<file path="src/rtl/vend_txn_controller.sv">
// rtl/vend_txn_controller.sv - vending transaction controller: credit, product arbitration, dispense handshake, change
//
// Optional feature macro: VEND_TIMEOUT_EN (inactivity refund timer in CREDIT)
//
// Ports:
//   clk           in   single clock, rising edge
//   reset         in   asynchronous active-low reset
//   coin_5        in   5-unit coin pulse
//   coin_10       in   10-unit coin pulse
//   sel_a, sel_b  in   product selections, sampled every cycle
//   cancel        in   refund request
//   vend_done     in   dispenser finished the drop
//   vend_req_a/b  out  dispense request level, held until vend_done
//   change_5      out  one cycle high per 5 units returned
//   coin_reject   out  one-cycle pulse, coin not credited
//   credit        out  current credit
//   busy          out  high in VEND or CHANGE
//   current_state out  IDLE=0, CREDIT=1, VEND=2, CHANGE=3

module vend_txn_controller #(
  parameter int unsigned PRICE_A     = 15,
  parameter int unsigned PRICE_B     = 20,
  parameter int unsigned MAX_CREDIT  = 30,
  parameter int unsigned CREDIT_W    = 6,
  parameter int unsigned TIMEOUT_CYC = 1000
) (
  input  logic                clk,
  input  logic                reset,
  input  logic                coin_5,
  input  logic                coin_10,
  input  logic                sel_a,
  input  logic                sel_b,
  input  logic                cancel,
  input  logic                vend_done,
  output logic                vend_req_a,
  output logic                vend_req_b,
  output logic                change_5,
  output logic                coin_reject,
  output logic [CREDIT_W-1:0] credit,
  output logic                busy,
  output logic [1:0]          current_state
);

  typedef enum logic [1:0] {
    ST_IDLE   = 2'd0,
    ST_CREDIT = 2'd1,
    ST_VEND   = 2'd2,
    ST_CHANGE = 2'd3
  } state_t;

  localparam logic [CREDIT_W-1:0] PRICE_A_C = CREDIT_W'(PRICE_A);
  localparam logic [CREDIT_W-1:0] PRICE_B_C = CREDIT_W'(PRICE_B);
  localparam logic [CREDIT_W-1:0] MAX_C     = CREDIT_W'(MAX_CREDIT);
  localparam logic [CREDIT_W-1:0] FIVE_C    = CREDIT_W'(5);
  localparam logic [CREDIT_W-1:0] TEN_C     = CREDIT_W'(10);

  localparam int unsigned       TMO_W    = $clog2(TIMEOUT_CYC + 1);
  localparam logic [TMO_W-1:0]  TMO_LAST = TMO_W'(TIMEOUT_CYC - 1);

  state_t              state, state_nxt;
  logic [CREDIT_W-1:0] credit_nxt;
  logic                req_a_nxt, req_b_nxt, change_nxt, reject_nxt, busy_nxt;

  // Input decode shared by the next-state and output processes
  logic                in_credit;
  logic                coin_any, coin_both;
  logic [CREDIT_W-1:0] coin_val, coin_sum;
  logic                coin_fits;
  logic                cancel_ok, take_a, take_b, coin_ok, coin_rej;
  logic                tmo_hit, tmo_fire;

  assign in_credit = (state == ST_CREDIT);
  assign coin_any  = coin_5 | coin_10;
  assign coin_both = coin_5 & coin_10;
  assign coin_val  = coin_10 ? TEN_C : FIVE_C;
  // credit is at most MAX_CREDIT, so the sum never wraps within CREDIT_W
  assign coin_sum  = credit + coin_val;
  assign coin_fits = (coin_sum <= MAX_C);

  // Priority: cancel > sel_a > sel_b > coin. A select lacking credit
  // is dropped and lets the next lower-priority input through.
  assign cancel_ok = in_credit && cancel;
  assign take_a    = in_credit && !cancel && sel_a && (credit >= PRICE_A_C);
  assign take_b    = in_credit && !cancel && !take_a && sel_b && (credit >= PRICE_B_C);
  assign coin_ok   = coin_any && !coin_both && coin_fits &&
                     ((state == ST_IDLE) || (in_credit && !cancel_ok && !take_a && !take_b));
  assign coin_rej  = coin_any && !coin_ok;

  // Timeout only fires on a fully quiet CREDIT cycle
  assign tmo_fire  = in_credit && !cancel && !sel_a && !sel_b && !coin_any && tmo_hit;

  logic [TMO_W-1:0] tmo_cnt;
  logic             tmo_armed;

`ifdef VEND_TIMEOUT_EN
  logic in_activity;

  assign tmo_armed   = 1'b1;
  // Any coin (credited or not) and any select that did not vend restart the wait
  assign in_activity = coin_any | sel_a | sel_b;

  always_ff @(posedge clk or negedge reset) begin
    if (!reset) begin
      tmo_cnt <= '0;
    end else if (in_credit && (state_nxt == ST_CREDIT) && !in_activity) begin
      tmo_cnt <= tmo_cnt + TMO_W'(1);
    end else begin
      tmo_cnt <= '0;
    end
  end
`else
  assign tmo_armed = 1'b0;
  assign tmo_cnt   = '0;
`endif

  // Counter holds TIMEOUT_CYC-1 on the cycle whose increment would reach TIMEOUT_CYC
  assign tmo_hit = tmo_armed && (tmo_cnt == TMO_LAST);

  // State register; every output is registered alongside it so a reset
  // clears them (including vend_req_*) asynchronously.
  always_ff @(posedge clk or negedge reset) begin
    if (!reset) begin
      state       <= ST_IDLE;
      credit      <= '0;
      vend_req_a  <= 1'b0;
      vend_req_b  <= 1'b0;
      change_5    <= 1'b0;
      coin_reject <= 1'b0;
      busy        <= 1'b0;
    end else begin
      state       <= state_nxt;
      credit      <= credit_nxt;
      vend_req_a  <= req_a_nxt;
      vend_req_b  <= req_b_nxt;
      change_5    <= change_nxt;
      coin_reject <= reject_nxt;
      busy        <= busy_nxt;
    end
  end

  assign current_state = state;

  // Next-state and credit
  always_comb begin
    state_nxt  = state;
    credit_nxt = credit;
    case (state)
      ST_IDLE: begin
        if (coin_ok) begin
          state_nxt  = ST_CREDIT;
          credit_nxt = coin_sum;
        end
      end
      ST_CREDIT: begin
        if (cancel_ok) begin
          state_nxt = ST_CHANGE;
        end else if (take_a) begin
          state_nxt  = ST_VEND;
          credit_nxt = credit - PRICE_A_C;
        end else if (take_b) begin
          state_nxt  = ST_VEND;
          credit_nxt = credit - PRICE_B_C;
        end else if (coin_ok) begin
          credit_nxt = coin_sum;
        end else if (tmo_fire) begin
          state_nxt = ST_CHANGE;
        end
      end
      ST_VEND: begin
        if (vend_done) begin
          state_nxt = (credit != '0) ? ST_CHANGE : ST_IDLE;
        end
      end
      ST_CHANGE: begin
        if (credit >= FIVE_C) begin
          credit_nxt = credit - FIVE_C;
        end else begin
          state_nxt = ST_IDLE;
        end
      end
      default: begin
        state_nxt  = ST_IDLE;
        credit_nxt = '0;
      end
    endcase
  end

  // Next values of the registered outputs
  always_comb begin
    req_a_nxt  = 1'b0;
    req_b_nxt  = 1'b0;
    change_nxt = 1'b0;
    reject_nxt = coin_rej;
    busy_nxt   = (state_nxt == ST_VEND) || (state_nxt == ST_CHANGE);
    case (state)
      ST_CREDIT: begin
        req_a_nxt = take_a;
        req_b_nxt = take_b;
      end
      ST_VEND: begin
        req_a_nxt = vend_req_a && !vend_done;
        req_b_nxt = vend_req_b && !vend_done;
      end
      ST_CHANGE: begin
        change_nxt = (credit >= FIVE_C);
      end
      default: begin
        req_a_nxt = 1'b0;
      end
    endcase
  end

endmodule

</file>
<file path="config.mk">
export PLATFORM = ihp-sg13g2
export DESIGN_NAME = vend_txn_controller
export DESIGN_NICKNAME = d
export VERILOG_FILES = /design/src/rtl/vend_txn_controller.sv
export SDC_FILE = /design/constraint.sdc
export NUM_CORES = 1
export LEC_CHECK = 0
export ABC_CLOCK_PERIOD_IN_PS = 1800
export BUFFER_PORTS_ARGS = -buffer_cell sg13g2_buf_2
export CAP_MARGIN = 25
export CORE_AREA = 20 20 83 86
export DETAILED_ROUTE_END_ITERATION = 6
export DIE_AREA = 0 0 103 106
export PLACE_DENSITY = 0.75
export SETUP_SLACK_MARGIN = 0.5
export SLEW_MARGIN = 20
export SYNTH_ARGS = -nofsm -noshare
export SYNTH_HDL_FRONTEND = slang
export SYNTH_SLANG_ARGS = --single-unit
</file>
<file path="constraint.sdc">
create_clock -name clk -period 1.8 [get_ports clk]
set_input_delay 0.36 -clock clk [delete_from_list [all_inputs] [get_ports clk]]
set_output_delay 0.36 -clock clk [all_outputs]
set_load 0.02 [all_outputs]
</file>
**After elaboration in Yosys (flattened, before gate mapping)**

Cells that the tools add are included.

- Output and inout bits: 13
- Flip-flop bits (word level): 13
- Input port bits: 8

- Muxes and demuxes: 18
- $lt $le $gt $ge: 4
- Bitwise gates (word level): 2
- Eq/ne operators: 7
- $add $sub $neg: 4
- Reduce and logical (&&, ||, !) cells: 29

Operators with widths:

| kind | count |
|---|---|
| two-way mux 6 bit | 5 |
| case mux 6 bit (3 select lines) | 1 |
| logical AND 1 bit | 16 |
| two-way mux 2 bit | 7 |
| equality test 2 bit, second input constant | 4 |
| case mux 2 bit (4 select lines) | 1 |
| zero test 1 bit | 7 |
| adder 6 x 4 -> 6 bit | 1 |
| >= comparator 6 x 3 -> 1 bit, second input constant | 1 |
| >= comparator 6 x 4 -> 1 bit, second input constant | 1 |
| >= comparator 6 x 5 -> 1 bit, second input constant | 1 |
| less-or-equal comparator 6 x 5 -> 1 bit, second input constant | 1 |
| nonzero test 6 bit | 1 |
| subtractor 6 x 3 -> 6 bit, second input constant | 1 |
| subtractor 6 x 4 -> 6 bit, second input constant | 1 |
| subtractor 6 x 5 -> 6 bit, second input constant | 1 |
| two-way mux 4 bit | 1 |
| inequality test 2 bit, second input constant | 2 |
| case mux 1 bit (2 select lines) | 2 |
| AND reduction 3 bit | 1 |
| nonzero test 3 bit | 1 |
| equality test 2 x 1 -> 1 bit, second input constant | 1 |
| zero test 2 bit | 1 |
| logical OR 1 bit | 2 |
| 3 further kinds | 3 |

**Longest topological paths before layout**

Gate-level depths: netlist of run 1.

- Depth after elaboration: 17
- Mapped depth: 9
- Mapped depth without buffers: 7

**Least setup slack after synthesis of run 1**

Ideal clock, no wire load.

- Path type: input port to flip-flop
- Start point: in coin_10
- End point: reg credit[3]
- Arrival time: 1.236 ns
- Setup slack: 0.425 ns
- Library setup time: 0.138 ns
- Stages: 8
- Cell sequence: buf_4 nor2b_1 nor2_1 nor3_1 and4_2 nor2b_1 o21ai_1 a221oi_1

- Word-level cells in the longest chain between the ends: 10
- Elaborated cells on any way between the ends: 14
- Those cells by class: 1 x add/sub; 1 x order compare; 6 x mux; 2 x bitwise; 4 x reduce/logical

Ends and longest elaborated chain:

| item | RTL line | text |
|---|---|---|
| start: declaration | 30 | `input logic coin_10,` |
| two-way mux 4 bit / AND 1 bit (equally long branches) | 75, 74 |  |
| adder 6 x 4 -> 6 bit / zero test 1 bit (equally long branches) | 77, 85 |  |
| less-or-equal comparator 6 x 5 -> 1 bit / logical AND 1 bit (equally long branches) | 78, 85 |  |
| logical AND 1 bit (2 in a row) | 85 | `assign coin_ok = coin_any && !coin_both && coin_fits &&` |
| two-way mux 6 bit (*) | 149, 163 |  |
| two-way mux 6 bit | 160 | `end else if (take_b) begin` |
| two-way mux 6 bit | 157 | `end else if (take_a) begin` |
| two-way mux 6 bit | 155 | `if (cancel_ok) begin` |
| case mux 6 bit (3 select lines) (*) | 147 | `case (state)` |
| end signal: assignment | 132 | `credit <= credit_nxt;` |
| end: declaration | 39 | `output logic [CREDIT_W-1:0] credit,` |

Every way passes the cells marked *; elsewhere a longest branch is shown, timed or not. The select of a mux whose other input is x is not followed.
A chain may end at the register's enable or synchronous reset.

**Worst setup path after layout of run 1**

- Start point: reg credit[1]
- End point: reg credit[3]

- Word-level cells in the longest chain between the ends: 15
- Elaborated cells on any way between the ends: 27
- Those cells by class: 4 x add/sub; 4 x order compare; 1 x eq/ne; 6 x mux; 12 x reduce/logical

Ends and longest elaborated chain:

| item |
|---|
| parallel branches: the longest is 15 deep, another holds adder 6 x 4 -> 6 bit |

Several ways; the timed one is not identified. The select of a mux whose other input is x is not followed.

==> results.tsv, run 1 <==
stage	metric	value	unit
yosys	register area share after synthesis	0.281	
grt	Tot GR Track Use	0.0735	
layout	fin area	2720	µm²
clock_tree	CTS Sinks	12	
place	post-detail-place hpwl	3.96	mm
pwr	worst-case vdd ir drop	12.0	mV
detailed_routing	WL final	6.05	mm
floorplanning	Tap Cells	0	
detailed_routing	DRC viols	0	
worst_setup_path	crit path max fanout	6	
layout	Synth-to-Final Area Change	29.6	%
clock_tree	cts bufs inserted	3	
timing	RSZ-0062 raised after global routing	true	
outcome	status	completed	
worst_hold_path	Hold Path Class	reg2reg	
yosys	post-synthesis register bit count	12	
worst_setup_path	max incr delay on CP	270	ps
pwr	clock power share	0.043	
clock_tree	clock buffer depth	2	
grt	largest net degree at the start of global routing	9	
worst_setup_path	crit path launch	credit[1]	
yosys	Yosys warning count	1	
worst_setup_path	data required time at the worst endpoint	1820	ps
yosys	post-synthesis cell type count	29	
clock_tree	TritonCTS clock tree	built	
yosys	leading area contributor after synthesis	dfrbpq_1	
clock_tree	H-tree levels	1	
timing	Worst slew margin	0.894	
timing	pins over their slew limit	0	
detailed_routing	via count	1636	
place	placed cell areas	2280	µm²
grt	grt ovf	0	
detailed_routing	WL/cell	26.3	µm
place	placed cells	190	
detailed_routing	drt via density	7.11	
yosys	Synth area leaders	dfrbpq_1 28%, o21ai_1 10%, a21o_1 6.1%	
worst_setup_path	CP Cell Sequence	buf_2 > a21o_1 > a22oi_1 > o21ai_1 > and4_2 > nor2b_2 > o21ai_1 > a221oi_1	
floorplanning	Core ar.	3770	µm²
timing	Setup TNS Final	0	ps
pwr	Pleak	84.5	nW
floorplanning	die height	106	µm
timing	Final min period	1470	ps
floorplanning	initial core utilization	0.555	
pwr	Comb power frac	0.675	
clock_tree	Worst-Skew Late Latency	170	ps
yosys	area fraction of the dominant cell type after synthesis	0.281	
timing	Final Hold Violating Endpoints	0	
pwr	internal power	1.20	mW
job	max cap viols	0	
layout	non-filler cells, final	230	
floorplanning	die width	103	µm
place	GP Congestion	0.512	
detailed_routing	DR iter-0 viols	243	
yosys	Post-Syn Nets	172	
pwr	Overall Power	2.19	mW
grt	number of global-route vias before repair	1399	
worst_setup_path	R2R cell count	8	
place	buffers added on ports	20	
floorplanning	boundary pin count	21	
timing	worst-margin pin slew	266	ps
yosys	Gate Count Post-Synth	164	
worst_setup_path	CP startpoint kind	flop	
timing	final setup vio count	0	
timing	final worst path period share	0.816	
pwr	Psw	995	µW
timing	Max Fclk	0.681	GHz
worst_setup_path	crit path capture type	flop	
grt	initial antenna violation count	0	
clock_tree	CTS root buffer	buf_2	
yosys	Avg Cell Area, Syn	12.8	µm²
clock_tree	Clk pin slew, worst setup/hold paths	70	ps
layout	share of layout cells above drive strength 1	0.248	
worst_setup_path	CP Class	reg2reg	
timing	final setup skew	0.577	ps
worst_setup_path	flop2flop setup slack	330	ps
worst_setup_path	Crit-path slowest cell	and4_2	
worst_setup_path	r2r startpoint	credit[1]	
floorplanning	die footprint	10900	µm²
layout	ant diodes	0	
detailed_routing	TritonRoute pass-1 iters	5	
worst_setup_path	Arr. time, crit path	1490	ps
worst_setup_path	CP Capture Point	credit[3]	
pwr	switching share of power	0.454	
layout	nets	239	
grt	first-pass GRT wire length	8.91	mm
pwr	Seq pwr share	0.282	
pwr	power density over the cells	806	nW/µm²
detailed_routing	Detail Route Antenna Nets	0	
floorplanning	FP Rows	16	
worst_setup_path	terminus of the critical flop-to-flop path	credit[3]	
yosys	Syn Std Cell Area	2100	µm²
clock_tree	cts hold-fix bufs	0	
worst_setup_path	CP dominant cell by count	o21ai_1	
timing	max-fanout violation count	0	
## synth_stat cells
cell type and instances:
o21ai_1 23, or3_1 1, buf_1 4, a221oi_1 4, nor4_1 3, dfrbpq_1 12, a21oi_1 14, buf_4 2
nand4_1 6, or2_1 1, buf_2 4, or4_1 1, a22oi_1 4, nor3_1 6, nand3b_1 3, nand2_1 14
nand2b_1 6, inv_1 5, xnor2_1 3, and4_1 1, nor2b_1 5, nor2_1 12, nand3_1 7, and3_1 1
buf_8 2, and2_1 6, a21o_1 10, and4_2 1, mux2_1 3
## cell usage in the layout (no fill, tap or decap), types with 4 or more instances in the layout
cell type	Yosys	final
buf_1	4	42
a22oi_1	4	4
o21ai_1	23	23
nand3_1	7	7
a21oi_2	0	4
nand2_1	14	13
a21oi_1	14	10
nor2_1	12	9
a221oi_1	4	4
nor3_1	6	4
inv_1	5	4
dfrbpq_2	0	4
nand2b_1	6	6
dfrbpq_1	12	8
buf_2	4	32
and2_1	6	4
nand4_1	6	6
a21o_1	10	10
## kinds of logic after synthesis
| group | share of synthesized area |
|---|---|
| AND/OR/NAND/NOR | 0.323 |
| AO/OA/AOI/OAI | 0.269 |
| buffers and inverters | 0.0805 |
| flip-flops | 0.281 |
| XOR/XNOR | 0.0208 |
| multiplexers | 0.0260 |
## registers in the layout, indices dropped and copies added (netlist names)
register	count
credit	6
busy	1
change_5	1
coin_reject	1
current_state	1
vend_req_a	1
vend_req_b	1
## metrics by stage
step | hold WS, ps | util | worst slack, ps
floorplan | 324 | - | 514
global placement | 277 | 0.605 | 267
detailed placement | 278 | 0.605 | 241
CTS | 299 | 0.692 | 426
global route | 320 | 0.720 | 289
finish | 295 | 0.720 | 330
## worst min path at each step
stage               start         end  slack, ps  cells past startpoint
2_1_floorplan  vend_req_b  vend_req_b        320                      2
3_3_place_gp   vend_req_b  vend_req_b        280                      2
3_5_place_dp   vend_req_b  vend_req_b        280                      2
4_1_cts        vend_req_b  vend_req_b        300                      2
5_1_grt        vend_req_b  vend_req_b        320                      2
6_report       vend_req_b  vend_req_b        290                      2
## power groups by stage
stage	clock network, mW	registers (mW)	logic (mW)
6_report	0.0945	0.618	1.48
5_1_grt	0.109	0.628	1.59
4_1_cts	0.101	0.614	1.32
3_5_place_dp	0	0.627	1.12
3_3_place_gp	0	0.626	1.11
2_1_floorplan	0	0.671	0.780
## timing repair
action | 4_1_cts | 5_1_grt
setup endpoints to repair | 8 | 7
pin swaps | 17 | 19
resized for setup | 15 | 9
endpoints found under the hold margin | 0 | 0
setup buffers | 27 | 9
## worst max-delay path: cells and delay by family (launching register included)
kind | cells | cell delay, ps
and+or+nand+nor | 2 | 410
DFF | 1 | 240
buffers and inverters | 1 | 100
AOI/OAI and AO/OA | 5 | 580
## area by class of cell
class	instances	area [µm²]
inverter	5	29.0
multi-input combinational	135	1410
clock buffer	4	34.5
sequential	12	595
timing repair buffer	74	646
fill	180	1060
## routing by layer
layer / routed length [µm] / vias up / share of wire / track usage
Metal4: 744 / 6 / 0.12 / 0.00138
Metal5: 28 / - / 0.0046 / 0
Metal2: 2730 / 751 / 0.45 / 0.202
Metal1: - / 736 / - / -
Metal3: 2540 / 143 / 0.42 / 0.106
(Power assumes the default switching activity.)
==> inputs of run 2 (changes only) <==
ABC_AREA = 1   (was default)
ABC_CLOCK_PERIOD_IN_PS = 1400   (was 1800)
PLACE_DENSITY = 0.73   (was 0.75)
clock period = 1.4 ns   (was 1.8 ns; I/O delays follow)
==> run 2 against run 1 <==
Sequential power is 25% higher. Critical path depth is 5 higher. Worst hold slack better by 13 ps. Design area is 9.6% higher. Clock power is 32% higher. Largest cell class unchanged. Die area stayed put. Via count is 8.3% lower. Critical endpoint is now credit[5]. The flow now finishes with violations (negative setup slack).
==> results.tsv, run 2 <==
stage	metric	value	unit	change
outcome	status	finished with violations		
outcome	failing checks	negative setup slack		
detailed_routing	Metal4 Wirelength	498	µm	-33%
grt	first-pass GRT wire length	8.29	mm	-6.9%
layout	fin area	2980	µm²	+9.6%
floorplanning	Core ar.	3770	µm²	unchanged
timing	Final min period	1480	ps	+7.88 ps
pwr	worst-case vdd ir drop	12.0	mV	-0.15%
place	GP Congestion	0.511		-0.12%
worst_setup_path	crit path capture type	flop		
grt	number of global-route vias before repair	1377		-1.6%
timing	Worst Setup Slack, final	-77.4	ps	-408 ps
detailed_routing	via count	1500		-8.3%
worst_setup_path	Arr. time, crit path	1530	ps	+40 ps
yosys	leading area contributor after synthesis	dfrbpq_1		
grt	grt ovf	0		unchanged
floorplanning	Tap Cells	0		unchanged
clock_tree	clock buffer depth	2		unchanged
layout	Synth-to-Final Area Change	47.7	%	
worst_setup_path	Buf+Inv Stages, Crit Path	1		unchanged
timing	final setup skew	2.62	ps	+2.04 ps
clock_tree	CTS root buffer	buf_2		
timing	Final Hold Violating Endpoints	0		unchanged
yosys	ys flop type	dfrbpq_1		
worst_setup_path	max incr delay on CP	240	ps	-30 ps
clock_tree	Worst-Skew Late Latency	170	ps	about the same
yosys	Simple-Gate Fraction of Synth Area	0.365		+0.0425
layout	non-filler cells, final	263		+14%
yosys	post-synthesis register bit count	12		unchanged
detailed_routing	DR iter-0 viols	180		-26%
yosys	XOR/XNOR Fraction of Synth Area	0.0504		+0.0296
yosys	Synth area leaders	dfrbpq_1 29%, nand2_1 12%, a21oi_1 8.6%		
grt	Tot GR Track Use	0.0684		-0.00511
pwr	Pleak	75.9	nW	-10%
worst_hold_path	Hold Path Class	in2reg		
clock_tree	Clk pin slew, worst setup/hold paths	70	ps	about the same
layout	max FFs per register	6		unchanged
clock_tree	CTS Sinks	12		unchanged
detailed_routing	routed length on Metal2	2.90	mm	+6.2%
yosys	main combinational cell family by area after synthesis	simple AND/OR/NAND/NOR gates		
grt	initial antenna violation count	0		unchanged
floorplanning	initial core utilization	0.534		-0.0212
detailed_routing	TritonRoute pass-1 iters	4		-1
floorplanning	boundary pin count	21		unchanged
layout	share of layout cells above drive strength 1	0.304		+0.0564
detailed_routing	WL final	5.55	mm	-8.2%
worst_setup_path	Crit-path slowest cell	dfrbpq_2		
worst_setup_path	data required time at the worst endpoint	1450	ps	-370 ps
clock_tree	TritonCTS clock tree	built		
floorplanning	die width	103	µm	unchanged
place	post-detail-place hpwl	3.99	mm	+0.69%
floorplanning	FP Rows	16		unchanged
yosys	Post-Syn Nets	182		+5.8%
yosys	Compound-Gate Fraction of Synth Area	0.166		-0.104
floorplanning	die footprint	10900	µm²	unchanged
pwr	power density over the cells	1010	nW/µm²	+26%
worst_setup_path	CP Class	reg2reg		
place	pre-CTS WS	-108	ps	-350 ps
grt	largest net degree at the start of global routing	9		unchanged
yosys	area fraction of the dominant cell type after synthesis	0.292		+0.0111
layout	nets	272		+14%
yosys	post-synthesis cell type count	26		-10%
worst_setup_path	CP dominant cell by count	nand2_1		
floorplanning	die height	106	µm	unchanged
layout	Util after Layout	0.789		+0.0692
yosys	Gate Count Post-Synth	174		+6.1%
layout	fill count	162		-10%
pwr	Overall Power	3.01	mW	+38%
clock_tree	H-tree levels	1		unchanged
worst_setup_path	kind of cell adding the most delay to the critical path	simple AND/OR/NAND/NOR gates		
timing	pins over their slew limit	0		unchanged
worst_setup_path	CP startpoint kind	flop		
timing	final worst path period share	1.06		+0.239
timing	RSZ-0062 raised after global routing	true		
yosys	most frequent cell after synthesis	nand2_1		
layout	ant diodes	0		unchanged
timing	max-fanout violation count	0		unchanged
timing	worst-margin pin slew	230	ps	-36.7 ps
place	placed cell areas	2470	µm²	+8.0%
yosys	Yosys warning count	1		unchanged
yosys	Syn Std Cell Area	2020	µm²	-3.8%
timing	Max Fclk	0.677	GHz	-0.53%
detailed_routing	drt via density	5.70		-20%
yosys	multiplexer share of the synthesized area	0		-0.0260
layout	leading cell type in the layout, fill and taps excluded	buf_1		
job	max cap viols	0		unchanged
yosys	register area share after synthesis	0.292		+0.0111
timing	final setup vio count	7		+7
detailed_routing	Detail Route Antenna Nets	0		unchanged
yosys	Avg Cell Area, Syn	11.6	µm²	-9.3%
timing	Worst slew margin	0.908		+0.0147
detailed_routing	WL/cell	21.1	µm	-20%
place	buffers added on ports	20		unchanged
place	placed cells	235		+24%
detailed_routing	DRC viols	0		unchanged
layout	commonest cells after routing, fill and taps aside	55 x buf_1, 28 x nand2_1, 24 x buf_2, 23 x inv_1, 17 x a21oi_1		
detailed_routing	wire length on Metal3	2.15	mm	-15%
layout	register with the most flip-flops	credit		
yosys	top post-synthesis cells by count	33 x nand2_1, 24 x inv_1, 19 x a21oi_1		
timing	Setup TNS Final	-339	ps	-339 ps
clock_tree	cts bufs inserted	3		unchanged
timing	Hold WS	308	ps	+13.2 ps
worst_setup_path	crit path max fanout	7		+1
worst_setup_path	CP Cell Sequence	nand2_1 > nand2_1 > nand3_1 > nand2_2 > nand2_1 > nand2_1 > nand3_1 > nor2_2 > nand2_2 > inv_1 > a21oi_1 > o21ai_1 > a22oi_1		
## run 2: cell types whose count changed after synthesis, moves of 5 or more
| cell | previous run | this run |
|---|---|---|
| nand2_2 | 0 | 11 |
| nand3_1 | 7 | 15 |
| o21ai_1 | 23 | 12 |
| a21o_1 | 10 | 1 |
| and2_1 | 6 | 1 |
| inv_1 | 5 | 24 |
| nand2_1 | 14 | 33 |
| a21oi_1 | 14 | 19 |
## run 2: power breakdown
group | switching (mW) | total, mW | internal, mW
clock network | 0.0740 | 0.125 | 0.0510
registers | 0.0847 | 0.773 | 0.688
logic | 1.13 | 2.12 | 0.989
total | 1.29 | 3.01 | 1.73
## run 2: layout make-up
class,instances,area [µm²],share of cell area
Timing Repair Buffer,89,929,0.312
Multi-Input combinational cell,129,1230,0.414
Clock buffer,4,34.5,0.0116
Inverter,29,180,0.0603
Sequential cell,12,601,0.202
## run 2: final timing paths
path                       startpoint     endpoint  slack (ps)  cells after the start
max in group asynchronous       reset    credit[4]         790                      2
hold / removal                 coin_5  coin_reject         310                      3
setup / recovery            credit[2]    credit[5]         -80                     13
min in group asynchronous       reset         busy         320                      1
setup reg to reg            credit[2]    credit[5]         -80                     13
hold reg to reg            vend_req_a   vend_req_a         310                      2
## run 2: worst register-to-register path: stages, from the launching register on
cell and delay (ps):
dfrbpq_2 240, nand2_1 60, nand2_1 60, nand3_1 110
nand2_2 60, nand2_1 50, nand2_1 40, nand3_1 110
nor2_2 130, nand2_2 140, inv_1 100, a21oi_1 80
o21ai_1 100, a22oi_1 80
## run 2: repair_timing
item,CTS,global route
hold buffers,0,0
resized for setup,19,26
setup buffers,17,7
pin swaps,3,7
endpoints found under the setup margin,18,19
## run 2: per-layer routing
metal,vias up,GRT usage,part of all wire
Metal1,745,-,-
Metal2,666,0.190,0.52
Metal3,89,0.0935,0.39
Metal4,0,0.00552,0.090
Metal5,-,0,0
## run 2: cell families (layout without fill, tap and decap cells)
| family | Yosys count | in the layout |
|---|---|---|
| AND/OR/NAND/NOR | 87 | 87 |
| XOR/XNOR | 7 | 7 |
| flip-flops | 12 | 12 |
| buffers and inverters | 33 | 122 |
| AO/OA/AOI/OAI | 35 | 35 |
==> inputs of run 3 (changes only) <==
--- a/config.mk
+++ b/config.mk
@@ -16,3 +16,2 @@
 export SETUP_SLACK_MARGIN = 0.5
-export SLEW_MARGIN = 20
 export SYNTH_ARGS = -nofsm -noshare
==> constraint.sdc (replaced) <==
create_clock -name clk -period 1.4 [get_ports clk]
set_input_delay 0.07 -clock clk [delete_from_list [all_inputs] [get_ports clk]]
set_output_delay 0.07 -clock clk [all_outputs]
set_load 0.02 [all_outputs]
==> run 3 against run 2 <==
Worst setup slack improved by 31 ps. Total power shrank 14%. The run still ends with negative setup slack unresolved. Maximum frequency up 2.2%. Largest cell class unchanged. Worst hold slack worse by 230 ps. Cell count is 8.0% lower. Global-route usage fell by 0.27 points. Sequential cell count is the same. Sequential share of layout area up 2.6 points. Register-to-register slack improved by 30 ps.
==> results.tsv, run 3 (synthesis gave the netlist of run 2 again) <==
stage	metric	value	unit	change
detailed_routing	via count	1387		-7.5%
detailed_routing	WL/cell	20.6	µm	-2.3%
worst_setup_path	Arr. time, crit path	1510	ps	-20 ps
place	post-detail-place hpwl	3.84	mm	-3.7%
timing	Final Hold Violating Endpoints	0		unchanged
clock_tree	cts hold-fix bufs	0		unchanged
worst_setup_path	max incr delay on CP	230	ps	about the same
layout	fin area	2630	µm²	-12%
worst_setup_path	crit path max fanout	7		unchanged
layout	nets	251		-7.7%
timing	RSZ-0062 raised after global routing	true		
clock_tree	CTS Sinks	12		unchanged
worst_setup_path	CP Class	reg2reg		
place	GP Congestion	0.532		+4.1%
pwr	Pleak	86.7	nW	+14%
clock_tree	cts bufs inserted	3		unchanged
grt	number of global-route vias before repair	1398		+1.5%
timing	final setup vio count	5		-2
layout	fill count	200		+23%
place	placed cell areas	2330	µm²	-5.4%
grt	first-pass GRT wire length	8.12	mm	-2.1%
layout	Util after Layout	0.698		-0.0909
outcome	status	finished with violations		
floorplanning	die width	103	µm	unchanged
grt	largest net degree at the start of global routing	9		unchanged
grt	grt ovf	0		unchanged
floorplanning	initial core utilization	0.534		unchanged
worst_setup_path	CP startpoint kind	flop		
worst_setup_path	terminus of the critical flop-to-flop path	credit[1]		
clock_tree	Clk pin slew, worst setup/hold paths	70	ps	about the same
timing	Worst Setup Slack, final	-46.1	ps	+31.3 ps
worst_setup_path	flop2flop setup slack	-50	ps	+30 ps
detailed_routing	DRC viols	0		unchanged
pwr	Overall Power	2.60	mW	-14%
detailed_routing	wire length on Metal3	2.12	mm	-1.2%
layout	max FFs per register	6		unchanged
clock_tree	H-tree levels	1		unchanged
timing	Max Fclk	0.692	GHz	+2.2%
timing	final worst path period share	1.03		-0.0223
clock_tree	Worst-Skew Late Latency	170	ps	about the same
detailed_routing	WL final	4.99	mm	-10%
grt	Tot GR Track Use	0.0657		-0.00270
place	buffers added on ports	20		unchanged
detailed_routing	routed length on Metal2	2.57	mm	-11%
detailed_routing	drt via density	5.73		+0.49%
timing	Worst slew margin	0.908		about the same
layout	ant diodes	0		unchanged
worst_setup_path	crit path capture type	flop		
job	max cap viols	0		unchanged
worst_setup_path	R2R cell count	13		unchanged
detailed_routing	Detail Route Antenna Nets	0		unchanged
outcome	failing checks	negative setup slack		
grt	initial antenna violation count	0		unchanged
clock_tree	CTS root buffer	buf_2		
layout	leading cell type in the layout, fill and taps excluded	buf_1		
clock_tree	clock buffer depth	2		unchanged
detailed_routing	DR iter-0 viols	83		-54%
layout	register with the most flip-flops	credit		
timing	Final min period	1450	ps	-31.3 ps
floorplanning	Core ar.	3770	µm²	unchanged
floorplanning	die height	106	µm	unchanged
detailed_routing	Metal4 Wirelength	292	µm	-41%
worst_setup_path	CP Cell Sequence	nand2_2 > nand2_2 > nand3_1 > nand2_2 > nand2_2 > nand2_2 > nand3_1 > nor2_2 > nand2_2 > buf_2 > a21oi_2 > and2_1 > o21ai_1		
timing	worst-margin pin slew	231	ps	+1.48 ps
worst_hold_path	Cells on Worst Hold Path	3		unchanged
detailed_routing	top layer in use	Metal4		
layout	Synth-to-Final Area Change	30.7	%	
worst_hold_path	Hold Path Class	in2reg		
worst_setup_path	CP dominant cell by count	nand2_2		
pwr	power density over the cells	988	nW/µm²	-2.4%
layout	share of layout cells above drive strength 1	0.331		+0.0264
timing	max-fanout violation count	0		unchanged
floorplanning	FP Rows	16		unchanged
worst_setup_path	kind of cell adding the most delay to the critical path	simple AND/OR/NAND/NOR gates		
floorplanning	die footprint	10900	µm²	unchanged
floorplanning	Tap Cells	0		unchanged
worst_setup_path	r2r startpoint	credit[1]		
worst_hold_path	Worst Hold Path EP	coin_reject		
worst_setup_path	data required time at the worst endpoint	1470	ps	+20 ps
floorplanning	boundary pin count	21		unchanged
clock_tree	TritonCTS clock tree	built		
layout	commonest cells after routing, fill and taps aside	40 x buf_1, 31 x buf_2, 23 x nand2_1, 21 x inv_1, 21 x nand2_2		
pwr	worst-case vdd ir drop	15.3	mV	+28%
worst_setup_path	Crit-path slowest cell	dfrbpq_2		
timing	final setup skew	2.41	ps	-0.208 ps
worst_hold_path	worst hold start	coin_5		
detailed_routing	TritonRoute pass-1 iters	4		unchanged
timing	pins over their slew limit	0		unchanged
worst_setup_path	Buf+Inv Stages, Crit Path	1		unchanged
==> run 3: area by class of cell <==
type	count	area (µm²)	area share
Sequential cell	12	599	0.227
Clock buffer	4	34.5	0.0131
Multi-Input combinational cell	129	1260	0.477
Timing Repair Buffer	68	561	0.213
Inverter	29	183	0.0696
==> run 3: repair_timing <==
action / 4_1_cts / 5_1_grt
setup buffers: 13 / 9
setup endpoints to repair: 11 / 12
resized for setup: 4 / 25
pin swaps: 5 / 5
==> run 3: worst min-delay path, cell delays in order <==
cell	delay, ps
buf_2	70
inv_1	30
a21oi_1	60
==> run 3: worst max path at each step <==
stage | startpoint | slack, ps | endpoint | cells after the start
2_1_floorplan | credit[2] | 30 | credit[3] | 18
3_3_place_gp | credit[1] | -4 | credit[2] | 15
3_5_place_dp | credit[1] | -40 | credit[2] | 15
4_1_cts | credit[1] | 4 | credit[2] | 15
5_1_grt | credit[1] | -150 | credit[1] | 13
6_report | credit[1] | -50 | credit[1] | 13
==> run 3: metrics by stage <==
| stage | cells | hold slack (ps) | setup slack (ps) | setup TNS, ps |
|---|---|---|---|---|
| 5_1_grt | 242 | 81.9 | -153 | -847 |
| 2_1_floorplan | 174 | 167 | 30.8 | 0 |
| 6_report | 242 | 82.9 | -46.1 | -164 |
| 3_5_place_dp | 216 | 273 | -42.2 | -131 |
| 3_3_place_gp | 216 | 262 | -4.45 | -4.45 |
| 4_1_cts | 233 | 80.4 | 3.98 | 0 |
==> run 3: power by group <==
part           internal [mW]  switching, mW  total [mW]
logic                  0.663           1.05        1.71
registers              0.686         0.0800       0.766
clock network         0.0510         0.0746       0.126
==> run 3: metal layers <==
metal	track usage	vias to the layer above
Metal4	0.00368	0
Metal3	0.100	62
Metal5	0	-
Metal2	0.170	625
Metal1	-	700
